[src/rtl/pipe_stage_reg_if.sv]
// Handshake and bundle signals between a pipeline stage register and its neighbours.
// The slave modport is the stage's own view; master is the surrounding pipeline's view.
interface pipe_stage_reg_if #(
    parameter int unsigned CTRL_W = 16,
    parameter int unsigned DATA_W = 128,
    parameter int unsigned CNT_W  = 16
);
    logic              flush;
    logic              in_valid;
    logic              in_ready;
    logic [CTRL_W-1:0] in_ctrl;
    logic [DATA_W-1:0] in_data;
    logic              out_valid;
    logic              out_ready;
    logic [CTRL_W-1:0] out_ctrl;
    logic [DATA_W-1:0] out_data;
    logic [1:0]        occupancy;
    logic [CNT_W-1:0]  stall_cnt;

    modport master (
        output flush, in_valid, in_ctrl, in_data, out_ready,
        input  in_ready, out_valid, out_ctrl, out_data, occupancy, stall_cnt
    );

    modport slave (
        input  flush, in_valid, in_ctrl, in_data, out_ready,
        output in_ready, out_valid, out_ctrl, out_data, occupancy, stall_cnt
    );
endinterface

[src/rtl/pipe_stage_reg.sv]
// Reusable pipeline stage register: main slot plus one skid slot so in_ready is registered,
// synchronous flush to an all-zero bubble, and a saturating stall-cycle counter.
module pipe_stage_reg #(
    parameter int unsigned CTRL_W = 16,
    parameter int unsigned DATA_W = 128,
    parameter int unsigned CNT_W  = 16
) (
    input logic           clock,
    input logic           reset,
    pipe_stage_reg_if.slave bus
);
    // Encoding doubles as the occupancy count.
    typedef enum logic [1:0] {
        StEmpty = 2'd0,
        StOne   = 2'd1,
        StTwo   = 2'd2
    } state_e;

    state_e            state_q, state_d;
    logic [CTRL_W-1:0] main_ctrl_q, main_ctrl_d;
    logic [DATA_W-1:0] main_data_q, main_data_d;
    logic [CTRL_W-1:0] skid_ctrl_q, skid_ctrl_d;
    logic [DATA_W-1:0] skid_data_q, skid_data_d;
    logic [CNT_W-1:0]  stall_q, stall_d;
    logic              in_ready_q, in_ready_d;
    logic              out_valid_q, out_valid_d;
    logic              accept, pop;

    always_ff @(posedge clock or posedge reset) begin
        if (reset) begin
            state_q     <= StEmpty;
            main_ctrl_q <= '0;
            main_data_q <= '0;
            skid_ctrl_q <= '0;
            skid_data_q <= '0;
            stall_q     <= '0;
            in_ready_q  <= 1'b1;
            out_valid_q <= 1'b0;
        end else begin
            state_q     <= state_d;
            main_ctrl_q <= main_ctrl_d;
            main_data_q <= main_data_d;
            skid_ctrl_q <= skid_ctrl_d;
            skid_data_q <= skid_data_d;
            stall_q     <= stall_d;
            in_ready_q  <= in_ready_d;
            out_valid_q <= out_valid_d;
        end
    end

    always_comb begin
        state_d     = state_q;
        main_ctrl_d = main_ctrl_q;
        main_data_d = main_data_q;
        skid_ctrl_d = skid_ctrl_q;
        skid_data_d = skid_data_q;
        stall_d     = stall_q;
        accept      = bus.in_valid && (state_q != StTwo);
        pop         = (state_q != StEmpty) && bus.out_ready;

        // Stall counting is independent of flush; only reset clears it.
        if ((state_q != StEmpty) && !bus.out_ready && (stall_q != {CNT_W{1'b1}})) begin
            stall_d = stall_q + CNT_W'(1);
        end

        if (bus.flush) begin
            state_d     = StEmpty;
            main_ctrl_d = '0;
            main_data_d = '0;
            skid_ctrl_d = '0;
            skid_data_d = '0;
        end else begin
            unique case (state_q)
                StEmpty: begin
                    if (accept) begin
                        main_ctrl_d = bus.in_ctrl;
                        main_data_d = bus.in_data;
                        state_d     = StOne;
                    end
                end
                StOne: begin
                    if (accept && pop) begin
                        main_ctrl_d = bus.in_ctrl;
                        main_data_d = bus.in_data;
                    end else if (accept) begin
                        skid_ctrl_d = bus.in_ctrl;
                        skid_data_d = bus.in_data;
                        state_d     = StTwo;
                    end else if (pop) begin
                        // Data is kept so out_data shows the last entry during a bubble.
                        main_ctrl_d = '0;
                        state_d     = StEmpty;
                    end
                end
                StTwo: begin
                    if (pop) begin
                        main_ctrl_d = skid_ctrl_q;
                        main_data_d = skid_data_q;
                        state_d     = StOne;
                    end
                end
                default: state_d = StEmpty;
            endcase
        end

        in_ready_d  = (state_d != StTwo);
        out_valid_d = (state_d != StEmpty);
    end

    assign bus.in_ready  = in_ready_q;
    assign bus.out_valid = out_valid_q;
    assign bus.out_ctrl  = main_ctrl_q;
    assign bus.out_data  = main_data_q;
    assign bus.occupancy = state_q;
    assign bus.stall_cnt = stall_q;
endmodule

[src/flat_wrapper.sv]
// flat-port wrapper written by rule: the top's interface ports become plain ports
module pipe_stage_reg_flat 
#(
    parameter int unsigned CTRL_W = 16,
    parameter int unsigned DATA_W = 128,
    parameter int unsigned CNT_W  = 16
)
  (clock, reset, bus_flush, bus_in_valid, bus_in_ctrl, bus_in_data, bus_out_ready, bus_in_ready, bus_out_valid, bus_out_ctrl, bus_out_data, bus_occupancy, bus_stall_cnt);
  pipe_stage_reg_if #(.CTRL_W(CTRL_W), .DATA_W(DATA_W), .CNT_W(CNT_W)) bus_i ();
  input logic clock;
  input logic reset;
  input wire logic [$bits(bus_i.flush)-1:0] bus_flush;
  input wire logic [$bits(bus_i.in_valid)-1:0] bus_in_valid;
  input wire logic [$bits(bus_i.in_ctrl)-1:0] bus_in_ctrl;
  input wire logic [$bits(bus_i.in_data)-1:0] bus_in_data;
  input wire logic [$bits(bus_i.out_ready)-1:0] bus_out_ready;
  output wire logic [$bits(bus_i.in_ready)-1:0] bus_in_ready;
  output wire logic [$bits(bus_i.out_valid)-1:0] bus_out_valid;
  output wire logic [$bits(bus_i.out_ctrl)-1:0] bus_out_ctrl;
  output wire logic [$bits(bus_i.out_data)-1:0] bus_out_data;
  output wire logic [$bits(bus_i.occupancy)-1:0] bus_occupancy;
  output wire logic [$bits(bus_i.stall_cnt)-1:0] bus_stall_cnt;
  assign bus_i.flush = bus_flush;
  assign bus_i.in_valid = bus_in_valid;
  assign bus_i.in_ctrl = bus_in_ctrl;
  assign bus_i.in_data = bus_in_data;
  assign bus_i.out_ready = bus_out_ready;
  assign bus_in_ready = bus_i.in_ready;
  assign bus_out_valid = bus_i.out_valid;
  assign bus_out_ctrl = bus_i.out_ctrl;
  assign bus_out_data = bus_i.out_data;
  assign bus_occupancy = bus_i.occupancy;
  assign bus_stall_cnt = bus_i.stall_cnt;
  pipe_stage_reg #(.CTRL_W(CTRL_W), .DATA_W(DATA_W), .CNT_W(CNT_W)) u_core (.clock(clock), .reset(reset), .bus(bus_i));
endmodule
[config.mk]
export PLATFORM = asap7
export DESIGN_NAME = pipe_stage_reg_flat
export DESIGN_NICKNAME = d
export VERILOG_FILES = /design/src/rtl/pipe_stage_reg_if.sv /design/src/rtl/pipe_stage_reg.sv /design/src/flat_wrapper.sv
export SDC_FILE = /design/constraint.sdc
export NUM_CORES = 1
export LEC_CHECK = 0
export BUFFER_PORTS_ARGS = -buffer_cell BUFx2_ASAP7_75t_R
export CORE_MARGIN = 1.2
export CORE_UTILIZATION = 35
export CORNER = BC
export DETAILED_ROUTE_END_ITERATION = 12
export PLACE_DENSITY_LB_ADDON = 0.25
export SYNTH_ARGS = -nofsm -noshare
export SYNTH_HDL_FRONTEND = slang
export SYNTH_SLANG_ARGS = --single-unit
export TNS_END_PERCENT = 20
[constraint.sdc]
# times in ps, capacitances in fF
create_clock -name clock -period 980 [get_ports clock]
set_input_delay 147 -clock clock [delete_from_list [all_inputs] [get_ports clock]]
set_output_delay 147 -clock clock [all_outputs]
set_load 1 [all_outputs]
**Word level (Yosys, flattened, before mapping)**

Index checks and enable logic that the tools add are counted.

- Divide/modulo/power cells: 0
- Mux-type cells: 25
- Multipliers: 0
- $add $sub $neg: 1
- Eq/ne operators: 11
- Reductions and logical operators: 15
- Magnitude comparators: 0
- Shifts and indexed selects: 0
- Bitwise operators: 0

Operators with widths:

| operator | count |
|---|---|
| 2-to-1 mux 128 bit | 7 |
| case mux 128 bit (3 select lines) | 1 |
| 2-to-1 mux 16 bit | 9 |
| case mux 16 bit (3 select lines) | 1 |
| adder 16 x 1 -> 16 bit (second input constant) | 1 |
| != test 16 bit (second input constant) | 1 |
| 2-to-1 mux 2 bit | 6 |
| != test 3 x 2 -> 1 bit (second input constant) | 3 |
| nonzero test 2 bit | 4 |
| != test 2 bit (second input constant) | 3 |
| case mux 2 bit (3 select lines) | 1 |
| logical AND 1 bit | 5 |
| AND reduction 5 bit | 1 |
| != test 4 x 2 -> 1 bit (second input constant) | 1 |
| != test 4 bit (second input constant) | 1 |
| AND reduction 4 bit | 1 |
| nonzero test 4 bit | 1 |
| AND reduction 3 bit | 1 |
| equality test 2 x 1 -> 1 bit (second input constant) | 1 |
| equality test 2 bit (second input constant) | 1 |
| zero test 2 bit | 1 |
| zero test 1 bit | 1 |

- Input bits: 149
- RAM bits: 0
- Word-level logic and storage cells: 60
- Register bits after elaboration: 308
- Bits in read-only memories: 0
- Output and inout port bits: 164
- Memories kept: 0
- Bits in latches: 0

**Logic depth before layout (Yosys ltp)**

- Depth after elaboration: 8
- Gate-level depth with buffers: 8
- Gate-level depth less buffers: 4

**Worst setup path before layout**

OpenSTA, ideal clock, no wires.

- Path kind: input port to flip-flop
- Start point: input bus_out_ready
- End point: register u_core.stall_q[10] (netlist: u_core.bus.stall_cnt[10])
- Library setup time: 14.7 ps
- Data arrival time: 272.0 ps
- Buffers on the path: 2
- Data required time: 965.3 ps
- Setup slack: 693.4 ps
- Cell stages on the path: 6
- Path through: BUFx3 AO21x1 OR2x2 BUFx3 OR5x1 XNOR2x2

- Longest elaborated chain between the ends: 3

RTL lines:

| what | line | RTL |
|---|---|---|
| from (decl) | flat_wrapper.sv:16 | `input wire logic [$bits(bus_i.out_ready)-1:0] bus_out_ready;` |
| zero test 1 bit | pipe_stage_reg.sv:62 | `if ((state_q != StEmpty) && !bus.out_ready && (stall_q != {CNT_W{1'b1}})) begin` |
| logical AND 1 bit (2 in series) | pipe_stage_reg.sv:62 |  |
| to (signal assigned) | pipe_stage_reg.sv:45 | `stall_q <= stall_d;` |
| to (decl) | pipe_stage_reg.sv:24 | `logic [CNT_W-1:0] stall_q, stall_d;` |

Every way passes these cells.
A chain may end at the register's enable or synchronous reset.

**Worst setup path in the final report**

- Start point: register u_core.state_q[0] (netlist: u_core.bus.occupancy[0])
- End point: register u_core.main_data_q[70] (netlist: u_core.bus.out_data[70])

- Longest elaborated chain between the ends: 5
- Elaborated cells between the ends (all ways): 15
- Those cells by class: eq/ne (6); mux (2); reduce/logical (7)

RTL lines:

| what | line | RTL |
|---|---|---|
| from (decl) | pipe_stage_reg.sv:19 | `state_e state_q, state_d;` |
| from (signal assigned) | pipe_stage_reg.sv:31 | `state_q <= StEmpty;` |
| from (signal assigned) | pipe_stage_reg.sv:40 | `state_q <= state_d;` |
| != test 2 bit or nonzero test 2 bit (tied branches) | pipe_stage_reg.sv:58, pipe_stage_reg.sv:59 |  |
| logical AND 1 bit (on tied branches) | pipe_stage_reg.sv:58, pipe_stage_reg.sv:59 |  |
| logical AND 1 bit | pipe_stage_reg.sv:82 | `if (accept && pop) begin` |
| != test 3 x 2 -> 1 bit (no line) | n/a |  |
| AND reduction 4 bit (no line) | n/a |  |
| to (signal assigned) | pipe_stage_reg.sv:42 | `main_data_q <= main_data_d;` |
| to (decl) | pipe_stage_reg.sv:21 | `logic [DATA_W-1:0] main_data_q, main_data_d;` |

Parallel ways exist; a longest one is shown, timed or not.

==> impl_metrics.tcl <==
set metrics [dict create \
    synth_top_area_share_pct 46.82 \
    period_share_pct 52.25 \
    drive_above_1_share_pct 26.18 \
    rows 98 \
    critPathMostFrequentCell "NOR2x2" \
    dpl-instance-area_um2 280.3 \
    path_depth 5 \
    clock_sinks 308 \
    cts_buffers 19 \
    io_pins 313 \
    cp_top_family "simple AND/OR/NAND/NOR gates" \
    cap_violations 0 \
    clkLatencyLatePin_ps 70 \
    tightestPinTransition_ps 318.1 \
    grt_pass1_vias 16720 \
    cp_cell_sequence "NOR2x1 > NOR2x2 > NOR2x2 > BUFx3 > OAI21x1" \
    rsz0062_at_grt "no" \
    hold_path_class "reg2reg" \
    postCtsHoldBufs 0 \
    status "completed" \
    layout_min_cycle_time_ps 512.1 \
    syn_inst 1733 \
    placed_cells 2436 \
    vias 18910 \
    synthFlopType "DFFASRHQNx1" \
    fin_ws_ps 467.9 \
    gr-total-overflow 0 \
    cp_num_buf_inv 1 \
    place_hpwl_um 3988 \
    synth_seq_area_share_pct 46.82 \
    p_leak_nw 124.5 \
    postLayoutCellArea_um2 288.7 \
    dr.pass1.iters 4 \
    synth-xor-area-share_pct 0.6432 \
    post-route-util_pct 40.99 \
    reg2reg_depth 5 \
    antenna_cells 0 \
    finalSetupTns_ps 0 \
    cts_root_buf "BUFx8" \
    cpPeakStageDelay_ps 107 \
    htree_num_levels 1 \
    powerDensity_mw_per_mm2 3567 \
    synth_compound_area_share_pct 27.65 \
    postSynth.asyncResetShare_pct 100.0 \
    viasPerCell 7.658 \
    synthTopCellsByArea "DFFASRHQNx1, OAI21x1, OR3x1, OA211x2, NAND2x1" \
    drtAntennaViolNets 0 \
    area_growth_pct 15.79 \
    synth_seq_cells 308 \
    yosysMostFrequentCell "DFFASRHQNx1" \
    synthSimpleGateAreaFrac_pct 15.76 \
    grt_max_degree 118 \
    yosysUniqueCellTypes 31 \
    timing.slew.headroom_pct 0.5999 \
    cts_resized 0 \
    design.core.area_um2 704.4 \
    cp_max_fo 61 \
    netlist_area_um2 249.4 \
    globalplace.congestion 0.5259 \
    dp_slack_ps 478.6 \
    postCtsSetupBuffers 0 \
    synth_commonest_cells "DFFASRHQNx1, OR3x1, OAI21x1" \
    max-vdd-ir-drop_uv 1883 \
    drc 0 \
    syn_area_per_cell_um2 0.1439 \
    initial_core_util_pct 35.40 \
    critPathLaunchType "flop" \
    fmax_mhz 1953 \
    ys_warn_count 1 \
    groute.usage.overall_pct 8.841 \
    cp_data_arrival_time_ps 562 \
    total_power_mw 1.030 \
    die_y_um 29.09 \
    end_kind "flop" \
    setup_viol 0 \
    synth_comb_area_leader "compound AO/OA/AOI/OAI gates" \
    slowest_stage "DFFASRHQNx1" \
    final_cells 2469 \
    min_path_cells 1 \
    timing.hold.ws_ps 42.14 \
    layout.nets 2361 \
    final_hold_viol_count 0 \
    skew_ps 5.421 \
    dieArea_um2 846.3 \
    critPathKind "reg2reg" \
    wire_per_inst_um 2.627 \
    port-buffer-count 312 \
    worstPathRequired_ps 1030 \
    yosys.area_share.adder_pct 0 \
    grt_pass1_wl_um 9888 \
    clockBufferDepth 3 \
    clkSlewWorstSetupHoldPaths_ps 13 \
    drt_iter0_drc 455 \
    cts_tree "done" \
    report.final.slew_viol_count 0 \
    chipWidth_um 29.09 \
    wl_um 6486 \
    synth_area_leader_cell "DFFASRHQNx1" \
]
## worst paths after layout
check	from	endpoint	slack, ps
max	u_core.bus.occupancy[0]$_DFF_PP0_	u_core.bus.out_data[70]$_DFFE_PP0P_	468
min	u_core.bus.stall_cnt[15]$_DFFE_PP0P_	u_core.bus.stall_cnt[15]$_DFFE_PP0P_	42
max reg2reg	u_core.bus.occupancy[0]$_DFF_PP0_	u_core.bus.out_data[70]$_DFFE_PP0P_	468
min reg2reg	u_core.bus.stall_cnt[15]$_DFFE_PP0P_	u_core.bus.stall_cnt[15]$_DFFE_PP0P_	42
max in group asynchronous	reset	u_core.skid_data_q[92]$_DFFE_PP0P_	715
min in group asynchronous	reset	u_core.bus.out_data[1]$_DFFE_PP0P_	107
## report_power, final
part	leakage (nW)	internal [mW]	switching (mW)
Clock	7.43	0.207	0.180
Sequential	32.7	0.363	0.0299
Combinational	84.4	0.105	0.144
## kinds of logic (layout without fill, tap and decap cells)
logic type,count (synthesis),in the layout
other,1,308
flip-flops,308,308
XOR/XNOR,10,10
AO/OA/AOI/OAI,608,608
AND/OR/NAND/NOR,443,443
buffers and inverters,363,546
## worst register-to-register path, delay by kind of cell (launching register included)
kind / cells / stage delay [ps]
buffers and inverters: 1 / 69
AND/OR/NAND/NOR: 3 / 253
flip-flops: 1 / 107
AO/OA/AOI/OAI: 1 / 66
## per-layer routing
layer | routed length [um] | global-route usage, %
M7 | 0 | 0
M6 | 0 | 0
M5 | 223 | 1.827
M4 | 703 | 2.942
M3 | 2997 | 16.89
M2 | 2561 | 21.82
## cell usage in the layout (no fill, tap or decap), types with 3 or more instances in the layout
cell           n
BUFx2        312
DFFASRHQNx1  308
TIEHIx1      308
OR3x1        263
OAI21x1      260
INVx1        180
OA211x2      160
NAND2x1      148
AO21x1       129
OA21x2        21
AO31x2        17
BUFx16f       17
AO32x1        16
OR4x1         13
BUFx3         11
XNOR2x2       10
BUFx6f         8
BUFx8          7
NOR2x1         5
NOR3x1         3
AOI21x1        3
INVx3          3
BUFx12         3
## cell type report
class	instances	area, um2
clock buffer	27	7.130
clock inverter	5	0.9477
fill	3504	415.7
inverter	183	8.136
multi-input combinational	1061	110.0
sequential	308	116.8
tap	246	7.173
tie	308	13.47
timing repair buffer	331	25.12
## sequential cells by signal (all words and copies together), names as in the netlist
name and count:
u_core.bus.in_ready 1, u_core.skid_data_q 128, u_core.bus.occupancy 2, u_core.skid_ctrl_q 16
u_core.bus.out_ctrl 16, u_core.bus.out_data 128, u_core.bus.out_valid 1, u_core.bus.stall_cnt 16
Note: power is estimated with default switching activity, not from simulation.
